This run uses the IHP SG13G2 PDK with a modified .lib file. The gates' delay, capacitance and power values were changed, so the results differ from those of the original IHP SG13G2. The other PDK files (.lef, .gds, wire RC) are unchanged.

--- src/rtl/avalon_sync_pipeline_bridge_if.sv ---
// Avalon-MM bus bundle. One instance per side of the bridge: the system side carries
// word addresses and the peripheral side carries byte addresses, so AW differs per instance.
interface avalon_sync_pipeline_bridge_if #(
    parameter int DATA_W = 32,
    parameter int AW     = 8
);
    localparam int BE_W = DATA_W / 8;

    logic [AW-1:0]     address;
    logic [BE_W-1:0]   byteenable;
    logic              read;
    logic              write;
    logic [DATA_W-1:0] writedata;
    logic              waitrequest;
    logic [DATA_W-1:0] readdata;
    logic              endofpacket;
    logic              readdatavalid;

    modport master (
        output address, byteenable, read, write, writedata,
        input  waitrequest, readdata, endofpacket, readdatavalid
    );

    modport slave (
        input  address, byteenable, read, write, writedata,
        output waitrequest, readdata, endofpacket, readdatavalid
    );
endinterface

--- src/rtl/avalon_sync_pipeline_bridge.sv ---
// Avalon-MM pipeline bridge: show-ahead command FIFO toward the peripheral, response FIFO
// back to the system, and a read-credit counter that keeps the response FIFO from overflowing.
module avalon_sync_pipeline_bridge #(
    parameter int DATA_W      = 32,
    parameter int ADDR_W      = 8,
    parameter int CMD_DEPTH   = 16,
    parameter int RSP_DEPTH   = 16,
    parameter int MAX_PENDING = 8
) (
    input  logic                          clk,
    input  logic                          reset,
    avalon_sync_pipeline_bridge_if.slave  sys,
    avalon_sync_pipeline_bridge_if.master per,
    output logic [7:0]                    pending_reads,
    output logic                          protocol_err
);
    localparam int BE_W = DATA_W / 8;
    localparam int LSB  = $clog2(BE_W);
    localparam int MA_W = ADDR_W + LSB;
    localparam int CW   = $clog2(CMD_DEPTH);
    localparam int RW   = $clog2(RSP_DEPTH);

    logic [DATA_W-1:0] cmd_data [CMD_DEPTH];
    logic [ADDR_W-1:0] cmd_addr [CMD_DEPTH];
    logic [BE_W-1:0]   cmd_be   [CMD_DEPTH];
    logic              cmd_rd   [CMD_DEPTH];
    logic              cmd_wr   [CMD_DEPTH];
    logic [CW-1:0]     cmd_wp, cmd_rp;
    logic [CW:0]       cmd_cnt;
    logic              cmd_full, cmd_empty, cmd_push, cmd_pop, both_err;

    logic [DATA_W-1:0] rsp_data [RSP_DEPTH];
    logic              rsp_eop  [RSP_DEPTH];
    logic [RW-1:0]     rsp_wp, rsp_rp;
    logic [RW:0]       rsp_cnt;
    logic              rsp_full, rsp_push, rsp_pop;

    logic              rd_acc, rsp_spur, rsp_dec;
    logic              vld_p1, eop_p1;
    logic [DATA_W-1:0] data_p1;

    assign cmd_full        = (cmd_cnt == (CW+1)'(CMD_DEPTH));
    assign cmd_empty       = (cmd_cnt == '0);
    assign cmd_push        = !reset && (sys.read || sys.write) && !cmd_full;
    assign both_err        = cmd_push && sys.read && sys.write;
    assign sys.waitrequest = reset || cmd_full;

    // Command FIFO storage; a read+write collision is kept as a write only.
    always_ff @(posedge clk) begin
        if (cmd_push) begin
            cmd_data[cmd_wp] <= sys.writedata;
            cmd_addr[cmd_wp] <= sys.address;
            cmd_be[cmd_wp]   <= sys.byteenable;
            cmd_rd[cmd_wp]   <= sys.read && !sys.write;
            cmd_wr[cmd_wp]   <= sys.write;
        end
    end

    always_ff @(posedge clk) begin
        if (reset) begin
            cmd_wp  <= '0;
            cmd_rp  <= '0;
            cmd_cnt <= '0;
        end else begin
            if (cmd_push) cmd_wp <= cmd_wp + 1'b1;
            if (cmd_pop)  cmd_rp <= cmd_rp + 1'b1;
            case ({cmd_push, cmd_pop})
                2'b10:   cmd_cnt <= cmd_cnt + 1'b1;
                2'b01:   cmd_cnt <= cmd_cnt - 1'b1;
                default: cmd_cnt <= cmd_cnt;
            endcase
        end
    end

    // Master side is the FIFO head, shown combinationally; a credit-starved read blocks everything behind it.
    assign per.read       = !reset && !cmd_empty && cmd_rd[cmd_rp] && (pending_reads < 8'(MAX_PENDING));
    assign per.write      = !reset && !cmd_empty && cmd_wr[cmd_rp];
    assign per.address    = MA_W'(cmd_addr[cmd_rp]) << LSB;
    assign per.byteenable = cmd_be[cmd_rp];
    assign per.writedata  = cmd_data[cmd_rp];
    assign cmd_pop        = (per.read || per.write) && !per.waitrequest;

    assign rd_acc   = per.read && !per.waitrequest;
    assign rsp_spur = per.readdatavalid && (pending_reads == 8'd0);
    assign rsp_dec  = per.readdatavalid && !rsp_spur;

    always_ff @(posedge clk) begin
        if (reset) begin
            pending_reads <= 8'd0;
            protocol_err  <= 1'b0;
        end else begin
            if (rd_acc && !rsp_dec)      pending_reads <= pending_reads + 8'd1;
            else if (!rd_acc && rsp_dec) pending_reads <= pending_reads - 8'd1;
            if (both_err || rsp_spur)    protocol_err  <= 1'b1;
        end
    end

    // Response FIFO: every returning beat is kept, spurious ones included.
    assign rsp_full = (rsp_cnt == (RW+1)'(RSP_DEPTH));
    assign rsp_push = !reset && per.readdatavalid;
    assign rsp_pop  = !reset && (rsp_cnt != '0);

    always_ff @(posedge clk) begin
        if (rsp_push) begin
            rsp_data[rsp_wp] <= per.readdata;
            rsp_eop[rsp_wp]  <= per.endofpacket;
        end
    end

    always_ff @(posedge clk) begin
        if (reset) begin
            rsp_wp  <= '0;
            rsp_rp  <= '0;
            rsp_cnt <= '0;
        end else begin
            if (rsp_push) rsp_wp <= rsp_wp + 1'b1;
            if (rsp_pop)  rsp_rp <= rsp_rp + 1'b1;
            case ({rsp_push, rsp_pop})
                2'b10:   rsp_cnt <= rsp_cnt + 1'b1;
                2'b01:   rsp_cnt <= rsp_cnt - 1'b1;
                default: rsp_cnt <= rsp_cnt;
            endcase
        end
    end

    always_ff @(posedge clk) begin
        if (!reset) assert (!(rsp_push && rsp_full)) else $error("response FIFO overflow");
    end

    // Stage p1: registered slave-side response.
    always_ff @(posedge clk) begin
        if (reset) begin
            vld_p1  <= 1'b0;
            data_p1 <= '0;
            eop_p1  <= 1'b0;
        end else begin
            vld_p1 <= rsp_pop;
            if (rsp_pop) begin
                data_p1 <= rsp_data[rsp_rp];
                eop_p1  <= rsp_eop[rsp_rp];
            end
        end
    end

    assign sys.readdatavalid = vld_p1;
    assign sys.readdata      = data_p1;
    assign sys.endofpacket   = eop_p1;
endmodule

--- src/flat_wrapper.sv ---
// flat-port wrapper written by rule: the top's interface ports become plain ports
module avalon_sync_pipeline_bridge_flat 
#(
    parameter int DATA_W      = 32,
    parameter int ADDR_W      = 8,
    parameter int CMD_DEPTH   = 16,
    parameter int RSP_DEPTH   = 16,
    parameter int MAX_PENDING = 8
)
  (clk, reset, pending_reads, protocol_err, sys_address, sys_byteenable, sys_read, sys_write, sys_writedata, sys_waitrequest, sys_readdata, sys_endofpacket, sys_readdatavalid, per_address, per_byteenable, per_read, per_write, per_writedata, per_waitrequest, per_readdata, per_endofpacket, per_readdatavalid);
  avalon_sync_pipeline_bridge_if #(.DATA_W(DATA_W)) sys_i ();
  avalon_sync_pipeline_bridge_if #(.DATA_W(DATA_W)) per_i ();
  input  logic clk;
  input  logic reset;
  output logic [7:0] pending_reads;
  output logic protocol_err;
  input wire logic [$bits(sys_i.address)-1:0] sys_address;
  input wire logic [$bits(sys_i.byteenable)-1:0] sys_byteenable;
  input wire logic [$bits(sys_i.read)-1:0] sys_read;
  input wire logic [$bits(sys_i.write)-1:0] sys_write;
  input wire logic [$bits(sys_i.writedata)-1:0] sys_writedata;
  output wire logic [$bits(sys_i.waitrequest)-1:0] sys_waitrequest;
  output wire logic [$bits(sys_i.readdata)-1:0] sys_readdata;
  output wire logic [$bits(sys_i.endofpacket)-1:0] sys_endofpacket;
  output wire logic [$bits(sys_i.readdatavalid)-1:0] sys_readdatavalid;
  output wire logic [$bits(per_i.address)-1:0] per_address;
  output wire logic [$bits(per_i.byteenable)-1:0] per_byteenable;
  output wire logic [$bits(per_i.read)-1:0] per_read;
  output wire logic [$bits(per_i.write)-1:0] per_write;
  output wire logic [$bits(per_i.writedata)-1:0] per_writedata;
  input wire logic [$bits(per_i.waitrequest)-1:0] per_waitrequest;
  input wire logic [$bits(per_i.readdata)-1:0] per_readdata;
  input wire logic [$bits(per_i.endofpacket)-1:0] per_endofpacket;
  input wire logic [$bits(per_i.readdatavalid)-1:0] per_readdatavalid;
  assign sys_i.address = sys_address;
  assign sys_i.byteenable = sys_byteenable;
  assign sys_i.read = sys_read;
  assign sys_i.write = sys_write;
  assign sys_i.writedata = sys_writedata;
  assign sys_waitrequest = sys_i.waitrequest;
  assign sys_readdata = sys_i.readdata;
  assign sys_endofpacket = sys_i.endofpacket;
  assign sys_readdatavalid = sys_i.readdatavalid;
  assign per_address = per_i.address;
  assign per_byteenable = per_i.byteenable;
  assign per_read = per_i.read;
  assign per_write = per_i.write;
  assign per_writedata = per_i.writedata;
  assign per_i.waitrequest = per_waitrequest;
  assign per_i.readdata = per_readdata;
  assign per_i.endofpacket = per_endofpacket;
  assign per_i.readdatavalid = per_readdatavalid;
  avalon_sync_pipeline_bridge #(.DATA_W(DATA_W), .ADDR_W(ADDR_W), .CMD_DEPTH(CMD_DEPTH), .RSP_DEPTH(RSP_DEPTH), .MAX_PENDING(MAX_PENDING)) u_core (.clk(clk), .reset(reset), .sys(sys_i), .per(per_i), .pending_reads(pending_reads), .protocol_err(protocol_err));
endmodule
--- config.mk ---
export PLATFORM = ihp-sg13g2
export DESIGN_NAME = avalon_sync_pipeline_bridge_flat
export DESIGN_NICKNAME = d
export VERILOG_FILES = /design/src/rtl/avalon_sync_pipeline_bridge_if.sv /design/src/rtl/avalon_sync_pipeline_bridge.sv /design/src/flat_wrapper.sv
export SDC_FILE = /design/constraint.sdc
export NUM_CORES = 1
export LEC_CHECK = 0
export ABC_AREA = 1
export BUFFER_PORTS_ARGS = -buffer_cell sg13g2_buf_2
export CAP_MARGIN = 10
export CORE_MARGIN = 30
export CORE_UTILIZATION = 35
export DETAILED_ROUTE_END_ITERATION = 6
export LIB_FILES = /design/modified/sg13g2_stdcell_typ_1p20V_25C.lib
export PLACE_DENSITY = 0.52
export SYNTH_ARGS = -nofsm -noshare
export SYNTH_HDL_FRONTEND = slang
export SYNTH_SLANG_ARGS = --single-unit
--- constraint.sdc ---
create_clock -name clk -period 3.05 [get_ports clk]
set_input_delay 0.61 -clock clk [delete_from_list [all_inputs] [get_ports clk]]
set_output_delay 0.61 -clock clk [all_outputs]
set_load 0.03 [all_outputs]
--- ihp-sg13g2_excerpts/config.mk ---
# From ihp-sg13g2/config.mk (excerpt)
# A value set with ?= is a default, which the design's own settings replace.
export DONT_USE_CELLS += \
sg13g2_lgcp_1 \
sg13g2_sighold \
sg13g2_slgcp_1 \
sg13g2_dfrbp_2
export IO_PLACER_V ?= Metal2
export IO_PLACER_H ?= Metal3
export MIN_ROUTING_LAYER    ?= Metal2
export MAX_ROUTING_LAYER    ?= Metal5
--- ihp-sg13g2_excerpts/tech.lef ---
# From ihp-sg13g2/lef/sg13g2_tech.lef (excerpt)
LAYER Metal2
  TYPE ROUTING ;
  DIRECTION VERTICAL ;
  PITCH 0.48 ;
  WIDTH 0.20 ;
END Metal2
LAYER Metal3
  TYPE ROUTING ;
  DIRECTION HORIZONTAL ;
  PITCH 0.42 ;
  WIDTH 0.20 ;
END Metal3
LAYER Metal4
  TYPE ROUTING ;
  DIRECTION VERTICAL ;
  PITCH 0.48 ;
  WIDTH 0.20 ;
END Metal4
LAYER Metal5
  TYPE ROUTING ;
  DIRECTION HORIZONTAL ;
  PITCH 0.42 ;
  WIDTH 0.20 ;
END Metal5
# From ihp-sg13g2/lef/sg13g2_stdcell.lef (excerpt)
SITE CoreSite
  CLASS CORE ;
  SIZE 0.48 BY 3.78 ;
END CoreSite
--- ihp-sg13g2_excerpts/setRC.tcl ---
# From ihp-sg13g2/setRC.tcl (excerpt)
# Resistance in kohm and capacitance in pF, per um of wire. Final timing uses extracted values instead.
set_layer_rc -layer Metal2 -resistance 2.53519E-03 -capacitance 1.69121E-04
set_layer_rc -layer Metal3 -resistance 1.54329E-03 -capacitance 1.82832E-04
set_layer_rc -layer Metal4 -resistance 6.31424E-04 -capacitance 1.66454E-04
set_layer_rc -layer Metal5 -resistance 6.84051E-04 -capacitance 8.57431E-05
set_wire_rc -signal -resistance 2.07259E-03 -capacitance 1.73072E-04
set_wire_rc -clock -resistance 2.48603E-03 -capacitance 1.44812E-04
--- ihp-sg13g2_excerpts/modified/cells.lib ---
/* modified .lib: these are not the original PDK's values */
/* Excerpt of the modified library that the flow read. It holds, for a selection of cell families,
   the type with the most total area after synthesis of run 1. It also covers part of the worst
   setup path after layout of run 1. Some of that path's arcs have their delay table, with only the
   index points near the path's slews and loads. Further tables are examples, with their first few
   index points only. Other cells, attributes and tables are omitted. */
/* /design/modified/sg13g2_stdcell_typ_1p20V_25C.lib (modified) */
library (sg13g2_stdcell_typ_1p20V_25C) {
  delay_model : table_lookup;
  capacitive_load_unit (1,pf);
  leakage_power_unit : "1pW";
  time_unit : "1ns";
  voltage_unit : "1V";
  nom_voltage : 1.2;
  power_lut_template (POWER_7x7ds1) {
    variable_1 : input_transition_time;
    variable_2 : total_output_net_capacitance;
  }
  lu_table_template (TIMING_DELAY_7x7ds1) {
    variable_1 : input_net_transition;
    variable_2 : total_output_net_capacitance;
  }
  power_lut_template (passive_POWER_7x1ds1) {
    variable_1 : input_transition_time;
  }
  cell (sg13g2_a21oi_1) {
    area : 9.072;
    cell_leakage_power : 43.5013;
    pin (Y) {
      direction : "output";
      function : "!((A1*A2)+B1)";
      timing () {
        related_pin : "A1";
        timing_sense : negative_unate;
        timing_type : combinational;
        cell_rise (TIMING_DELAY_7x7ds1) {
          index_1 ("0.0186, 0.0966, 0.174");
          index_2 ("0.001, 0.0234, 0.039");
          values ( \
            "0.0239242, 0.0911385, 0.137055", \
            "0.0370504, 0.107693, 0.153826", \
            "0.0442357, 0.121611, 0.168331" \
          );
        }
      }
    }
    pin (A1) {
      direction : "input";
      capacitance : 0.00241114;
    }
    pin (A2) {
      direction : "input";
      capacitance : 0.00243959;
    }
    pin (B1) {
      direction : "input";
      capacitance : 0.00230263;
    }
  }
  cell (sg13g2_and2_1) {
    area : 9.072;
    cell_leakage_power : 55.044;
    pin (X) {
      direction : "output";
      function : "(A*B)";
      timing () {
        related_pin : "A";
        timing_sense : positive_unate;
        timing_type : combinational;
        cell_rise (TIMING_DELAY_7x7ds1) {
          index_1 ("0.0186, 0.0966");
          index_2 ("0.001, 0.0234, 0.039");
          values ( \
            "0.0596677, 0.121574, 0.160907", \
            "0.0886385, 0.151421, 0.190685" \
          );
        }
      }
    }
    pin (A) {
      direction : "input";
      capacitance : 0.00231373;
    }
    pin (B) {
      direction : "input";
      capacitance : 0.00230787;
    }
  }
  cell (sg13g2_buf_1) {
    area : 7.2576;
    cell_leakage_power : 50.7458;
    pin (X) {
      direction : "output";
      function : "A";
      timing () {
        related_pin : "A";
        timing_sense : positive_unate;
        timing_type : combinational;
        cell_rise (TIMING_DELAY_7x7ds1) {
          index_1 ("0.0186, 0.0966, 0.174, 0.3294");
          index_2 ("0.001, 0.0234, 0.039, 0.0648");
          values ( \
            "0.0442338, 0.10263, 0.141413, 0.205429", \
            "0.0738471, 0.132813, 0.171659, 0.235574", \
            "0.0923713, 0.151993, 0.190765, 0.254788", \
            "0.118288, 0.180407, 0.219106, 0.282839" \
          );
        }
      }
    }
    pin (A) {
      direction : "input";
      capacitance : 0.00167491;
    }
  }
  cell (sg13g2_buf_2) {
    area : 9.072;
    pin (X) {
      direction : "output";
      function : "A";
      timing () {
        related_pin : "A";
        timing_sense : positive_unate;
        timing_type : combinational;
        cell_fall (TIMING_DELAY_7x7ds1) {
          index_1 ("0.0186, 0.0966, 0.174");
          index_2 ("0.001, 0.0468");
          values ( \
            "0.0543325, 0.109086", \
            "0.0866225, 0.142533", \
            "0.107852, 0.165457" \
          );
        }
      }
    }
    pin (A) {
      direction : "input";
      capacitance : 0.00193825;
    }
  }
  cell (sg13g2_dfrbpq_1) {
    area : 48.9888;
    cell_leakage_power : 285.889;
    pin (Q) {
      direction : "output";
      function : "IQ";
      timing () {
        related_pin : "CLK";
        timing_sense : non_unate;
        timing_type : rising_edge;
        cell_rise (TIMING_DELAY_7x7ds1) {
          index_1 ("0.0186, 0.0966, 0.174");
          index_2 ("0.039, 0.0648, 0.108");
          values ( \
            "0.2066, 0.262659, 0.355902", \
            "0.236445, 0.292224, 0.385528", \
            "0.256363, 0.312134, 0.40541" \
          );
        }
      }
    }
    pin (CLK) {
      direction : "input";
      capacitance : 0.00221574;
      internal_power () {
        rise_power (passive_POWER_7x1ds1) {
          index_1 ("0.0186, 0.0966");
          values ( \
            "0.0100526, 0.00970106" \
          );
        }
      }
    }
    pin (D) {
      direction : "input";
      capacitance : 0.0011357;
    }
    pin (RESET_B) {
      direction : "input";
      capacitance : 0.00406933;
    }
    ff (IQ,IQN) {
      clear : "RESET_B'";
      clocked_on : "CLK";
      next_state : "D";
    }
  }
  cell (sg13g2_inv_1) {
    area : 5.4432;
    cell_leakage_power : 30.8716;
    pin (Y) {
      direction : "output";
      function : "!(A)";
      timing () {
        related_pin : "A";
        timing_sense : negative_unate;
        timing_type : combinational;
        cell_rise (TIMING_DELAY_7x7ds1) {
          index_1 ("0.0186, 0.0966");
          index_2 ("0.001, 0.0234, 0.039");
          values ( \
            "0.0193308, 0.0798031, 0.120449", \
            "0.0374434, 0.119736, 0.162001" \
          );
        }
      }
    }
    pin (A) {
      direction : "input";
      capacitance : 0.00192119;
    }
  }
  cell (sg13g2_mux2_1) {
    area : 18.144;
    cell_leakage_power : 160.12;
    pin (X) {
      direction : "output";
      function : "(!S*A0)+(S*A1)";
      timing () {
        related_pin : "A0";
        timing_sense : positive_unate;
        timing_type : combinational;
        cell_rise (TIMING_DELAY_7x7ds1) {
          index_1 ("0.0186, 0.0966");
          index_2 ("0.001, 0.0234, 0.039");
          values ( \
            "0.0575442, 0.108982, 0.141314", \
            "0.0834113, 0.135091, 0.167494" \
          );
        }
      }
    }
    pin (A0) {
      direction : "input";
      capacitance : 0.00261372;
    }
    pin (A1) {
      direction : "input";
      capacitance : 0.00271153;
    }
    pin (S) {
      direction : "input";
      capacitance : 0.00474729;
    }
  }
  cell (sg13g2_nand2_1) {
    area : 7.2576;
    cell_leakage_power : 64.184;
    pin (Y) {
      direction : "output";
      function : "!(A*B)";
      internal_power () {
        related_pin : "B";
        rise_power (POWER_7x7ds1) {
          index_1 ("0.0186, 0.0966, 0.174");
          index_2 ("0.001, 0.0234, 0.039");
          values ( \
            "0.00182224, 0.00196007, 0.00193701", \
            "0.00167973, 0.0018329, 0.00183776", \
            "0.00178841, 0.00177529, 0.00180996" \
          );
        }
      }
    }
    pin (A) {
      direction : "input";
      capacitance : 0.00193357;
    }
    pin (B) {
      direction : "input";
      capacitance : 0.00199534;
    }
  }
  cell (sg13g2_nand3_1) {
    area : 9.072;
    pin (Y) {
      direction : "output";
      function : "!(A*B*C)";
      timing () {
        related_pin : "A";
        timing_sense : negative_unate;
        timing_type : combinational;
        cell_rise (TIMING_DELAY_7x7ds1) {
          index_1 ("0.0186, 0.0966");
          index_2 ("0.001, 0.0234");
          values ( \
            "0.0146026, 0.0509507", \
            "0.0280977, 0.0754498" \
          );
        }
      }
      timing () {
        related_pin : "B";
        timing_sense : negative_unate;
        timing_type : combinational;
        cell_rise (TIMING_DELAY_7x7ds1) {
          index_1 ("0.0186, 0.0966, 0.174");
          index_2 ("0.001, 0.0234");
          values ( \
            "0.0168362, 0.0530643", \
            "0.0325168, 0.0777611", \
            "0.0411143, 0.0977008" \
          );
        }
      }
      timing () {
        related_pin : "C";
        timing_sense : negative_unate;
        timing_type : combinational;
        cell_fall (TIMING_DELAY_7x7ds1) {
          index_1 ("0.0186, 0.0966, 0.174");
          index_2 ("0.001, 0.0234, 0.039");
          values ( \
            "0.0325761, 0.109732, 0.162703", \
            "0.047249, 0.127545, 0.180799", \
            "0.0569367, 0.142604, 0.19656" \
          );
        }
      }
    }
    pin (A) {
      direction : "input";
      capacitance : 0.00192945;
    }
    pin (B) {
      direction : "input";
      capacitance : 0.00201636;
    }
    pin (C) {
      direction : "input";
      capacitance : 0.00199604;
    }
  }
  cell (sg13g2_nor2_1) {
    area : 7.2576;
    cell_leakage_power : 57.2172;
    pin (Y) {
      direction : "output";
      function : "!(A+B)";
      timing () {
        related_pin : "A";
        timing_sense : negative_unate;
        timing_type : combinational;
        cell_rise (TIMING_DELAY_7x7ds1) {
          index_1 ("0.0186, 0.0966");
          index_2 ("0.001, 0.0234");
          values ( \
            "0.029783, 0.122771", \
            "0.0465835, 0.144868" \
          );
        }
      }
    }
    pin (A) {
      direction : "input";
      capacitance : 0.00301027;
    }
    pin (B) {
      direction : "input";
      capacitance : 0.00288987;
    }
  }
  cell (sg13g2_o21ai_1) {
    area : 9.072;
    cell_leakage_power : 46.8568;
    pin (Y) {
      direction : "output";
      function : "!((A1+A2)*B1)";
      timing () {
        related_pin : "A1";
        timing_sense : negative_unate;
        timing_type : combinational;
        cell_rise (TIMING_DELAY_7x7ds1) {
          index_1 ("0.0186, 0.0966");
          index_2 ("0.001, 0.0234");
          values ( \
            "0.0401049, 0.134176", \
            "0.057209, 0.153619" \
          );
        }
      }
      internal_power () {
        related_pin : "B1";
        rise_power (POWER_7x7ds1) {
          index_1 ("0.0186, 0.0966");
          index_2 ("0.001, 0.0234, 0.039");
          values ( \
            "0.0014327, 0.00186716, 0.00186071", \
            "0.00130295, 0.00166749, 0.00170045" \
          );
        }
      }
    }
    pin (A1) {
      direction : "input";
      capacitance : 0.00219151;
    }
    pin (A2) {
      direction : "input";
      capacitance : 0.00217139;
    }
    pin (B1) {
      direction : "input";
      capacitance : 0.00208626;
    }
  }
  cell (sg13g2_tiehi) {
    area : 7.2576;
    cell_leakage_power : 22.6458;
    pin (L_HI) {
      direction : "output";
      function : "1";
    }
  }
  cell (sg13g2_xnor2_1) {
    area : 14.5152;
    cell_leakage_power : 103.227;
    pin (Y) {
      direction : "output";
      function : "!(A^B)";
      timing () {
        related_pin : "A";
        timing_sense : non_unate;
        timing_type : combinational;
        cell_rise (TIMING_DELAY_7x7ds1) {
          index_1 ("0.0186, 0.0966");
          index_2 ("0.001, 0.0234");
          values ( \
            "0.0451488, 0.154724", \
            "0.0680084, 0.181424" \
          );
        }
      }
    }
    pin (A) {
      direction : "input";
      capacitance : 0.00573423;
    }
    pin (B) {
      direction : "input";
      capacitance : 0.00519008;
    }
  }
}
The following results are with the modified .lib, not the original.
**Cells and area after synthesis of run 1, for the excerpt's cell types**

Cells by type:

| cell type | number | area of all instances (µm²) |
|---|---|---|
| dfrbpq_1 | 1,305 | 63,930.4 |
| o21ai_1 | 1,582 | 14,351.9 |
| nand2_1 | 1,460 | 10,596.1 |
| a21oi_1 | 513 | 4,653.9 |
| nand3_1 | 436 | 3,955.4 |
| buf_1 | 303 | 2,199.1 |
| buf_2 | 200 | 1,814.4 |
| inv_1 | 327 | 1,779.9 |
| mux2_1 | 52 | 943.5 |
| nor2_1 | 129 | 936.2 |
| xnor2_1 | 5 | 72.6 |
| and2_1 | 3 | 27.2 |
| tiehi | 1 | 7.3 |
| other types (20) | 658 | 8,149.6 |
| total | 6,974 | 113,417.5 |

**Worst setup path after layout of run 1, arc by arc**

Extracted parasitics: loads include the wires, and delays are computed at the effective capacitance, not at the whole load.

- Path kind: reg2out
- Clock arrival at the launching flip-flop: 0.3470 ns

Arc by arc:

| cell type | timing arc | edge in and out | input wire delay (ns) | input slew (ns) | fanout | load (pF) | cell delay (ns) | output arrival (ns) |
|---|---|---|---|---|---|---|---|---|
| dfrbpq_1 | CLK->Q | rise->rise | 0.0000 | 0.0214 | 8 | 0.0775 | 0.2878 | 0.6349 |
| buf_1 | A->X | rise->rise | 0.0060 | 0.2476 | 7 | 0.0476 | 0.2248 | 0.8656 |
| buf_1 | A->X | rise->rise | 0.0009 | 0.1772 | 8 | 0.0417 | 0.1975 | 1.0640 |
| buf_1 | A->X | rise->rise | 0.0012 | 0.1562 | 8 | 0.0414 | 0.1919 | 1.2572 |
| buf_1 | A->X | rise->rise | 0.0007 | 0.1549 | 6 | 0.0230 | 0.1458 | 1.4036 |
| buf_1 | A->X | rise->rise | 0.0002 | 0.0899 | 8 | 0.0323 | 0.1519 | 1.5558 |
| nand2b_1 | B->Y | rise->fall | 0.0002 | 0.1223 | 1 | 0.0023 | 0.0413 | 1.5973 |
| nand3_1 | B->Y | fall->rise | 0.0000 | 0.0224 | 1 | 0.0033 | 0.0214 | 1.6187 |
| nand3_1 | C->Y | rise->fall | 0.0000 | 0.0262 | 1 | 0.0040 | 0.0443 | 1.6631 |
| nand3_1 | A->Y | fall->rise | 0.0000 | 0.0457 | 1 | 0.0024 | 0.0218 | 1.6849 |
| nand2_1 | B->Y | rise->fall | 0.0000 | 0.0286 | 1 | 0.0184 | 0.0635 | 1.7484 |
| buf_2 | A->X | fall->fall | 0.0006 | 0.0661 | 1 | 0.0334 | 0.1127 | 1.8617 |

- Data arrival time: 1.8624 ns
- Data required time: 2.4400 ns
- Slack: 0.5776 ns

The following results are with the modified .lib, not the original.
==> results of run 1 <==
==> flip-flops by register name, summed over array words and instances, names as in the netlist, named ones only <==
| signal | flops |
|---|---|
| u_core.cmd_addr | 96 |
| u_core.cmd_be | 64 |
| u_core.cmd_cnt | 5 |
| u_core.cmd_data | 512 |
| u_core.cmd_rd | 16 |
| u_core.cmd_rp | 4 |
| u_core.cmd_wp | 4 |
| u_core.cmd_wr | 16 |
| u_core.pending_reads | 8 |
| u_core.protocol_err | 1 |
| u_core.rsp_cnt | 5 |
| u_core.rsp_data | 512 |
| u_core.rsp_eop | 16 |
| u_core.rsp_rp | 4 |
| u_core.rsp_wp | 4 |
| u_core.sys.endofpacket | 1 |
| u_core.sys.readdata | 32 |
| u_core.sys.readdatavalid | 1 |
==> Yosys cell counts (all sizes together) <==
master | n | area share
a21o | 5 | 0.00056
nand2 | 1483 | 0.096
nand2b | 331 | 0.027
nand3b | 2 | 0.00022
buf | 665 | 0.064
nand3 | 436 | 0.035
nor2b | 18 | 0.0014
o21ai | 1582 | 0.13
a22oi | 17 | 0.0016
inv | 343 | 0.017
and2 | 3 | 0.00024
nor3 | 13 | 0.0016
tielo | 1 | 0.000064
xnor2 | 5 | 0.00064
nor2 | 137 | 0.0090
tiehi | 1 | 0.000064
mux2 | 52 | 0.0083
a221oi | 35 | 0.0045
nand4 | 22 | 0.0021
dfrbpq | 1305 | 0.56
a21oi | 518 | 0.042
==> cell type report <==
type,instances,share of cell area
inverters,343,0.01447
repair buffers,1063,0.06020
tie cells,1307,0.07101
flip-flops and latches,1305,0.4786
clock buffers,218,0.07375
multi-input cells,4659,0.3018
clock inverters,1,0.0001358
==> kinds of logic (layout without fill, tap and decap cells) <==
| kind of cell | Yosys count | after routing |
|---|---|---|
| simple gates | 2445 | 2445 |
| compound gates | 2157 | 2157 |
| flops | 1305 | 1305 |
| buf+inv | 1008 | 1625 |
| mux | 52 | 52 |
| xor+xnor | 5 | 5 |
| other cells | 2 | 1307 |
==> metrics by stage <==
stage / utilization / std cells / total power, W
floorplan: - / 8279 / 0.02782
global placement: 0.3836 / 8677 / 0.03003
detailed placement: 0.3836 / 8677 / 0.03011
CTS: 0.4142 / 8896 / 0.04047
global route: 0.4142 / 8896 / 0.04209
finish: 0.4142 / 8896 / 0.04013
==> tightest hold or removal path, delay by kind of cell (launching register included) <==
kind	cells	cell delay (ns)
AO/OA/AOI/OAI	1	0.02
flip-flops	1	0.13
AND/OR/NAND/NOR	1	0.02
==> final timing paths <==
path / depth (start not counted) / from / to
max: 11 / register / per_writedata[14]
min: 2 / u_core.cmd_data[10][28] / u_core.cmd_data[10][28]
max reg2reg: 12 / u_core.rsp_rp[0] / u_core.sys.readdata[29]
min reg2reg: 2 / u_core.cmd_data[10][28] / u_core.cmd_data[10][28]
==> power groups by stage <==
stage / clock network [W] / logic [W] / registers (W)
global placement: 0 / 0.00608 / 0.0240
finish: 0.0103 / 0.00603 / 0.0238
CTS: 0.0105 / 0.00616 / 0.0239
detailed placement: 0 / 0.00612 / 0.0240
floorplan: 0 / 0.00388 / 0.0239
global route: 0.0111 / 0.00702 / 0.0240
==> per-layer routing <==
metal / GRT usage / up-vias
Metal2: 0.1859 / 23461
Metal3: 0.1356 / 502
Metal4: 0.0003714 / 0
Metal1: - / 26755
Metal5: 0 / -
==> metrics, run 1 <==
Die H 629.3 um; vias in the first global route 52197; P&R area growth vs syn 17.78%; final clock skew approximately 0.021 ns; final slew viol count 0; FF+latch area 0.06393 mm2; RSZ-0062 raised after global routing no; total wire length 249300 um; Clock Latency Late Sink 0.37 ns; Worst-path clk slew about 0.020 ns; total CTS buffers 213; die area 0.3960 mm2; post-DP HPWL 186200 um; diode count 0; max layer used Metal4; clock buffer depth 4; FILL cells 20084; Slew HR 0.8602; standard-cell rows 150; Via density roughly 5.7; XOR/XNOR Fraction of Synth Area 0.0006399; Arr. time, crit path 1.86 ns; post_cts resized 0; Fin Hold WS around 0.19 ns; CP max-delay cell dfrbpq_1; internal power between 0.03 and 0.04 W; Mapped Cells 6974; failing checks fanout limit; die width roughly 630 um; Worst setup SP type register; total gr overflow 0; Mapped Avg Cell Area 16.26 um2; cell mode on critical path buf_1; CP Class register to primary output; Crit path required time 2.44 ns; Clock Power Share 0.256; TritonCTS clock tree built; commonest non-fill, non-tap cell in the layout o21ai_1; remaining antenna violation count 0; CP Cell Sequence buf_1, buf_1, buf_1, buf_1, buf_1, nand2b_1, nand3_1, nand3_1, nand3_1, nand2_1, buf_2; Hold Buf Count CTS 0; Metal2 WL 131400 um; largest net degree at the start of global routing 17; R2R setup slack 1.32 ns; logic gate share of total power 0.150; mux share of post-synthesis cell area 0.008319; crit end category primary output; share of cells above drive strength 1 0.05182; worst hold path type register to register; dpl ws 0.8037 ns; VDD IR max approximately 12 mV; first-pass GRT wire length 374800 um; commonest non-fill, non-tap cells in the layout 1582 x o21ai_1, 1460 x nand2_1, 1305 x dfrbpq_1, 1305 x tiehi, 883 x buf_1; CP Buf/Inv Count 6; main combinational cell family by area after synthesis compound AO/OA/AOI/OAI gates; Starting Density 0.3517; synthesized area 0.1134 mm2; Flop pwr share 0.594; Fmax achieved approximately 400 MHz; area taken by multi-input logic gates about 0.040 mm2; first-pass iteration count of the detailed router 5; Clk Tree Root Cell buf_16; Final TNS setup 0 ns; final instance area 0.1336 mm2; vias approximately 51000; max-fanout violation count 1; Synth cell types 33; Worst Tran Pin Value 0.3505 ns; DR WL Metal3 114800 um; Setup Fix Bufs, Post-CTS 0; CTS Sinks about 1300; DR DRC count 0; Period minus WS final 2.472 ns; Metal4 routed WL 3127 um; WL/cell 28.03 um; Nets 8975; Tapcell Cnt 0; simple-gate share of the synthesized area 0.1717; warning count from the yosys run 1; initial antenna violation count 0; Post-DP Area 0.1237 mm2; H-tree depth 5; register area share after synthesis 0.5637; Core Region 0.3225 mm2; Leak 5047 nW; I/O pins 173; Compound-Gate Fraction of Synth Area 0.1749; delay-heaviest family, CP buffers and inverters; final setup fails 0; RePlAce Congestion 0.4811; initial drt markers 2058; CP max stage delay just under 0.3 ns; Final WS setup 0.5776 ns; status complete, but fails checks; Final Hold Vio Count 0; Tcrit/Tclk final 0.8106; GRT Overall Usage 0.07939; Sw Ratio 0.2287; I/O Buffers between 150 and 200; CP max FO 8; Max-Cap Viols 0; power per cell area 300.4 mW/mm2; Switch Pwr 0.009179 W; Yosys reg bits approximately 1300
(Power assumes the default switching activity.)
==> run 2, diff against run 1 <==
--- a/config.mk
+++ b/config.mk
@@ -5,14 +5,14 @@
 export SDC_FILE = /design/constraint.sdc
 export NUM_CORES = 1
 export LEC_CHECK = 0
-export ABC_AREA = 1
+export ABC_AREA = 0
 export BUFFER_PORTS_ARGS = -buffer_cell sg13g2_buf_2
 export CAP_MARGIN = 10
 export CORE_MARGIN = 30
 export CORE_UTILIZATION = 35
 export DETAILED_ROUTE_END_ITERATION = 6
 export LIB_FILES = /design/modified/sg13g2_stdcell_typ_1p20V_25C.lib
-export PLACE_DENSITY = 0.52
+export PLACE_DENSITY = 0.54
 export SYNTH_ARGS = -nofsm -noshare
 export SYNTH_HDL_FRONTEND = slang
 export SYNTH_SLANG_ARGS = --single-unit
==> constraint.sdc (replaced) <==
create_clock -name clk -period 2.15 [get_ports clk]
set_input_delay 0.43 -clock clk [delete_from_list [all_inputs] [get_ports clk]]
set_output_delay 0.43 -clock clk [all_outputs]
set_load 0.03 [all_outputs]
The following results are with the modified .lib, not the original.
==> run 2 against run 1 <==
The flow still finishes with violations (fanout limit). Non-clock buffer count shrank 335. Worst hold slack about the same. Synthesized cell count decreased by 46%. Sequential share of layout area up 1.6 points. Flip-flop and latch count unchanged. Critical path type unchanged.
==> metrics, run 2 <==
status complete, but fails checks; failing checks fanout limit; Core Region 0.3136 mm2 (-2.7%); delay-heaviest family, CP buffers and inverters; P&R area growth vs syn 17.18%; I/O pins 173 (unchanged); Synth cell types 39 (+18%); FILL cells 17972 (-11%); crit end category primary output; top flop regs u_core.cmd_data x512, u_core.rsp_data x512, u_core.cmd_addr x96; first-pass GRT wire length 301600 um (-20%); H-tree depth 5 (unchanged); Yosys top cell area share 0.5801 (+0.01640); CP max-delay cell dfrbpq_2; Leak 5090 nW (+0.87%); Slew HR 0.7591 (-0.1012); Max-Cap Viols 0 (unchanged); GRT Overall Usage 0.06823 (-0.01116); final setup fails 0 (unchanged); Clock Latency Late Sink 0.36 ns (about the same); ys flop type dfrbpq_1; Worst Tran Pin Value 0.6041 ns (+0.2537 ns); FF+latch area 0.06393 mm2 (about the same); CP max FO 8 (unchanged); hold_sp u_core.cmd_rd[15]; CP Class register to primary output; Tcrit/Tclk final 0.9002; commonest non-fill, non-tap cells in the layout 1305 x tiehi, 1303 x dfrbpq_1, 1217 x mux2_1; total gr overflow 0 (unchanged); most common cell in the netlist dfrbpq_1; CP Buf/Inv Count 4 (-2); commonest cells in the netlist 1305 x dfrbpq_1, 1217 x mux2_1, 380 x mux4_1, 209 x buf_1, 130 x buf_8; final clock skew 0.01433 ns (-0.007118 ns); VDD IR max 5.176 mV (-57%); vias in the first global route 36607 (-30%); Die H 621.1 um (-1.3%); clock buffer depth 4 (unchanged); Final Hold Vio Count 0 (unchanged); Yosys reg bits 1305 (unchanged); post-DP HPWL 152700 um (-18%); Nets 5632 (-37%); CTS Sinks 1305 (unchanged); Final TNS setup 0 ns (unchanged); WL/cell 37.31 um (+33%); die width 621.1 um (-1.3%); Synth area leader dfrbpq_1; CP Cell Sequence buf_2, buf_2, buf_2, mux4_1, mux4_1, buf_2; power per cell area 451.0 mW/mm2 (+50%); cell mode on critical path buf_2; DR DRC count 0 (unchanged); Period minus WS final ~1.9 ns; initial drt markers 1074 (-48%); warning count from the yosys run 1 (unchanged); I/O Buffers 168 (unchanged); Worst setup SP type register; largest net degree at the start of global routing 17 (unchanged); dpl ws 0.1346 ns (-0.6691 ns); RePlAce Congestion 0.4827 (+0.33%); die area 0.3858 mm2 (-2.6%); Mapped Cells 3775 (-46%); Starting Density 0.3514 (about the same); TritonCTS clock tree built; Clk Tree Root Cell buf_16; Via density 5.850 (+2.6%); Fmax achieved 516.7 MHz; Hold Buf Count CTS 0 (unchanged); CP max stage delay 0.21 ns (-0.08 ns); final slew viol count 0 (unchanged); register area share after synthesis 0.5801 (+0.01640); total CTS buffers 213 (unchanged); share of cells above drive strength 1 0.09129 (+0.03946); commonest non-fill, non-tap cell in the layout tiehi; max-fanout violation count 1 (unchanged); area taken by multi-input logic gates 0.03987 mm2 (-1.1%); Crit path required time 1.72 ns (-0.72 ns); Final WS setup 0.2146 ns (-0.3630 ns); remaining antenna violation count 0 (unchanged); initial antenna violation count 7 (+7); RSZ-0062 raised after global routing no; standard-cell rows 148 (-1.3%); Arr. time, crit path 1.51 ns (-0.35 ns); total wire length 207300 um (-17%); Worst-path clk slew 0.02 ns (about the same); Mapped Avg Cell Area 29.19 um2 (+80%); synthesized area 0.1102 mm2 (-2.8%); first-pass iteration count of the detailed router 5 (unchanged); vias 32503 (-36%); top cells by area, synth dfrbpq_1 58%, mux2_1 20%, mux4_1 13%; Tapcell Cnt 0 (unchanged); worst hold path type register to register
-- run 2: changes by cell type after synthesis, sizes merged, moves of 320 or more --
cell   delta
a21oi   -464
inv     -320
mux2   +1165
mux4    +380
nand2  -1356
nand3   -425
o21ai  -1533
-- run 2: report_power, final --
group | internal, W | switching (W) | total [W]
clock | 0.00812 | 0.00641 | 0.0145
sequential | 0.0334 | 0.000918 | 0.0343
combinational | 0.00517 | 0.00423 | 0.00940
-- run 2: through the flow --
step | hold WS [ns] | cell area, um2 | std cells | util | total power (W)
2_1_floorplan | 0.1777 | 119700 | 5080 | - | 0.04157
3_3_place_gp | 0.1853 | 119200 | 5334 | 0.3800 | 0.04406
3_5_place_dp | 0.1878 | 119200 | 5334 | 0.3800 | 0.04412
4_1_cts | 0.08307 | 129100 | 5554 | 0.4116 | 0.05879
5_1_grt | 0.08251 | 129100 | 5555 | 0.4117 | 0.06050
6_report | 0.1913 | 129100 | 5556 | 0.4117 | 0.05824
-- run 2: worst reg2reg max path, delay by kind of cell, from the launching register on --
family,cells,stage delay (ns)
compound gates,2,0.29
buf+inv,2,0.43
mux,2,0.26
simple gates,2,0.21
flops,1,0.21
-- run 2: repair_timing --
action,in CTS,in global routing
resized for setup,12,8
gates cloned,0,0
setup buffers,0,0
endpoints found under the setup margin,35,15
-- run 2: per-layer routing --
| metal | wire [um] | GRT usage | vias up |
|---|---|---|---|
| Metal1 | - | - | 17491 |
| Metal2 | 111900 | 0.1623 | 14888 |
| Metal3 | 94400 | 0.1146 | 120 |
| Metal4 | 978 | 0.0001587 | 4 |
| Metal5 | 28 | 0 | - |
-- run 2: path summary, 6_finish.rpt --
| kind | slack (ns) | to | cells after the start |
|---|---|---|---|
| setup / recovery | 0.21 | per_writedata[23] | 6 |
| hold / removal | 0.19 | u_core.cmd_rd[15] | 2 |
| setup reg to reg | 0.65 | u_core.cmd_cnt[3] | 8 |
| hold reg to reg | 0.19 | u_core.cmd_rd[15] | 2 |
-- run 2: cell families after synthesis --
| kind of cell | synth area share |
|---|---|
| muxes | 0.3317 |
| AOI/OAI and AO/OA | 0.009910 |
| DFF | 0.5801 |
| and+or+nand+nor | 0.01844 |
| xor gates and xnor gates | 0.001712 |
| other | 0.0001317 |
| buffers and inverters | 0.05800 |
-- run 2: area by class of cell --
cell class,count,share of cell area
multi-input cells,1971,0.3088
clock buffers,220,0.07671
diodes,2,0.00008430
flip-flops and latches,1305,0.4951
inverters,23,0.001054
repair buffers,728,0.04486
tie cells,1307,0.07345
==> run 3, diff against run 2 <==
--- a/config.mk
+++ b/config.mk
@@ -8,11 +8,12 @@
 export ABC_AREA = 0
 export BUFFER_PORTS_ARGS = -buffer_cell sg13g2_buf_2
 export CAP_MARGIN = 10
-export CORE_MARGIN = 30
-export CORE_UTILIZATION = 35
+export CELL_PAD_IN_SITES_DETAIL_PLACEMENT = 0
+export CELL_PAD_IN_SITES_GLOBAL_PLACEMENT = 1
+export CORE_UTILIZATION = 49
 export DETAILED_ROUTE_END_ITERATION = 6
 export LIB_FILES = /design/modified/sg13g2_stdcell_typ_1p20V_25C.lib
-export PLACE_DENSITY = 0.54
+export PLACE_DENSITY = 0.79
 export SYNTH_ARGS = -nofsm -noshare
 export SYNTH_HDL_FRONTEND = slang
 export SYNTH_SLANG_ARGS = --single-unit
The following results are with the modified .lib, not the original.
==> run 3 against run 2 <==
The run still ends with fanout limit unresolved. Global-route usage is 2.5 points higher. Clock skew down 0.0033 ns. Power decreased by 0.59%. First-iteration DRC count is 22% higher. Utilization increased by 16 points. Non-clock buffer count down 22. Worst hold slack worse by 0.0024 ns. Sequential power barely moved. Via count grew 0.53%. Sequential share of layout area is 0.087 points higher. Critical path depth shrank 1. Maximum frequency decreased by 2.1%. Largest cell class unchanged. Highest routed layer is now Metal4.
==> metrics, run 3 (same netlist as run 2, synthesis figures left out) <==
CTS Sinks 1305 (unchanged); initial drt markers 1312 (+22%); power per cell area 449.1 mW/mm2 (-0.41%); hold_sp u_core.cmd_rd[14]; H-tree depth 5 (unchanged); WL/cell 34.20 um (-8.3%); max-fanout violation count 1 (unchanged); Starting Density 0.4923 (+0.1410); worst hold path type register to register; failing checks fanout limit; Worst Tran Pin Value 0.4217 ns (-0.1825 ns); standard-cell rows 125 (-16%); clock buffer depth 4 (unchanged); I/O Buffers 168 (unchanged); WHS Path Cells 2 (unchanged); Fmax achieved 505.6 MHz (-2.1%); GRT Overall Usage 0.09315 (+0.02492); Cells after DPL 5312 (-0.41%); final setup fails 0 (unchanged); Period minus WS final 1.978 ns (+0.04235 ns); commonest non-fill, non-tap cells in the layout 1305 x tiehi, 1303 x dfrbpq_1, 1217 x mux2_1; total gr overflow 0 (unchanged); VDD IR max 7.668 mV (+48%); Nets 5610 (-0.39%); worst reg2reg endpoint u_core.cmd_cnt[4]; status complete, but fails checks; Leak 2933 nW (-42%); P&R area growth vs syn 16.97%; Register-to-Register Path Depth 9 (+1); Arr. time, crit path 1.55 ns (+0.04 ns); Final TNS setup 0 ns (unchanged); die width 509.3 um (-18%); largest net degree at the start of global routing 17 (unchanged); crit end category primary output; Tapcell Cnt 0 (unchanged); Via density 5.908 (+0.98%); remaining antenna violation count 0 (unchanged); initial antenna violation count 0 (-7); Worst setup SP type register; Slew HR 0.8318 (+0.07277); non-filler cells, final 5531 (-0.45%); vias in the first global route 36315 (-0.80%); vias 32675 (+0.53%); Hold Path Sink u_core.cmd_rd[14]; TritonCTS clock tree built; final clock skew 0.01108 ns (-0.003254 ns); RePlAce Congestion 0.4583 (-5.1%); total wire length 189200 um (-8.8%); CP Class register to primary output; Core Region 0.2239 mm2 (-29%); total CTS buffers 213 (unchanged); share of cells above drive strength 1 0.08950 (-0.001790); I/O pins 173 (unchanged); diode count 0 (-2); CP max FO 8 (unchanged); first-pass GRT wire length 282500 um (-6.3%); first-pass iteration count of the detailed router 5 (unchanged); Clock Latency Late Sink 0.34 ns (-0.02 ns); FILL cells 10622 (-41%); final slew viol count 0 (unchanged); Crit path required time 1.72 ns (about the same); top flop regs u_core.cmd_data x512, u_core.rsp_data x512, u_core.cmd_addr x96; Die H 509.3 um (-18%); R2R setup slack 0.63 ns (-0.02 ns); post-DP HPWL 139100 um (-8.9%); Tcrit/Tclk final 0.9199 (+0.01970); Max-Cap Viols 0 (unchanged); Worst-path clk slew 0.02 ns (about the same); commonest non-fill, non-tap cell in the layout tiehi; die area 0.2593 mm2 (-33%); DR DRC count 0 (unchanged); Clk Tree Root Cell buf_16; Final Hold Vio Count 0 (unchanged); RSZ-0062 raised after global routing no
run 3: area by class of cell:
| type | count | area (um2) | area share |
|---|---|---|---|
| flip-flops and latches | 1305 | 63930 | 0.4959 |
| multi-input cells | 1971 | 39870 | 0.3093 |
| clock buffers | 218 | 9852 | 0.07643 |
| tie cells | 1307 | 9486 | 0.07358 |
| repair buffers | 706 | 5614 | 0.04355 |
| inverters | 23 | 136.1 | 0.001056 |
| clock inverters | 1 | 18.14 | 0.0001407 |
run 3: power breakdown:
part | switching, W | internal, W
logic | 0.00415 | 0.00517
clock network | 0.00620 | 0.00808
registers | 0.000903 | 0.0334
total | 0.0113 | 0.0466
run 3: worst max-delay path: stages, from the launching register on:
cell	delay [ns]
dfrbpq_2	0.21
buf_1	0.22
buf_2	0.24
mux4_1	0.22
mux4_1	0.20
buf_2	0.12
run 3: metrics by stage:
stage | setup WS (ns) | utilization | instance area, um2 | hold WS [ns] | total power [W]
finish | 0.1722 | 0.5759 | 128900 | 0.1889 | 0.05789
global route | 0.0004291 | 0.5759 | 128900 | 0.1410 | 0.05985
CTS | 0.003002 | 0.5758 | 128900 | 0.09614 | 0.05821
detailed placement | 0.3014 | 0.5316 | 119000 | 0.1868 | 0.04388
global placement | 0.2845 | 0.5316 | 119000 | 0.1845 | 0.04374
floorplan | 0.7874 | - | 119700 | 0.1777 | 0.04157
run 3: routing by layer:
metal   global-route usage  wire [um]  part of all wire
Metal5                   0          0                 0
Metal2              0.2341     106600              0.56
Metal3              0.1460      81010              0.43
Metal4                   0       1559            0.0082
run 3: worst max path at each step:
stage	startpoint	to	slack, ns
global placement	register	per_writedata[18]	0.28
CTS	register	per_writedata[18]	0.003
global route	register	per_writedata[21]	0.0004
floorplan	reset	per_read	0.79
finish	register	per_address[4]	0.17
detailed placement	register	per_writedata[18]	0.30
run 3: timing repair:
| action | CTS | global route |
|---|---|---|
| setup endpoints to repair | 21 | 12 |
| endpoints found under the hold margin | 0 | 0 |
| hold buffers | 0 | 0 |
| setup buffers | 0 | 0 |
| resized for setup | 7 | 4 |
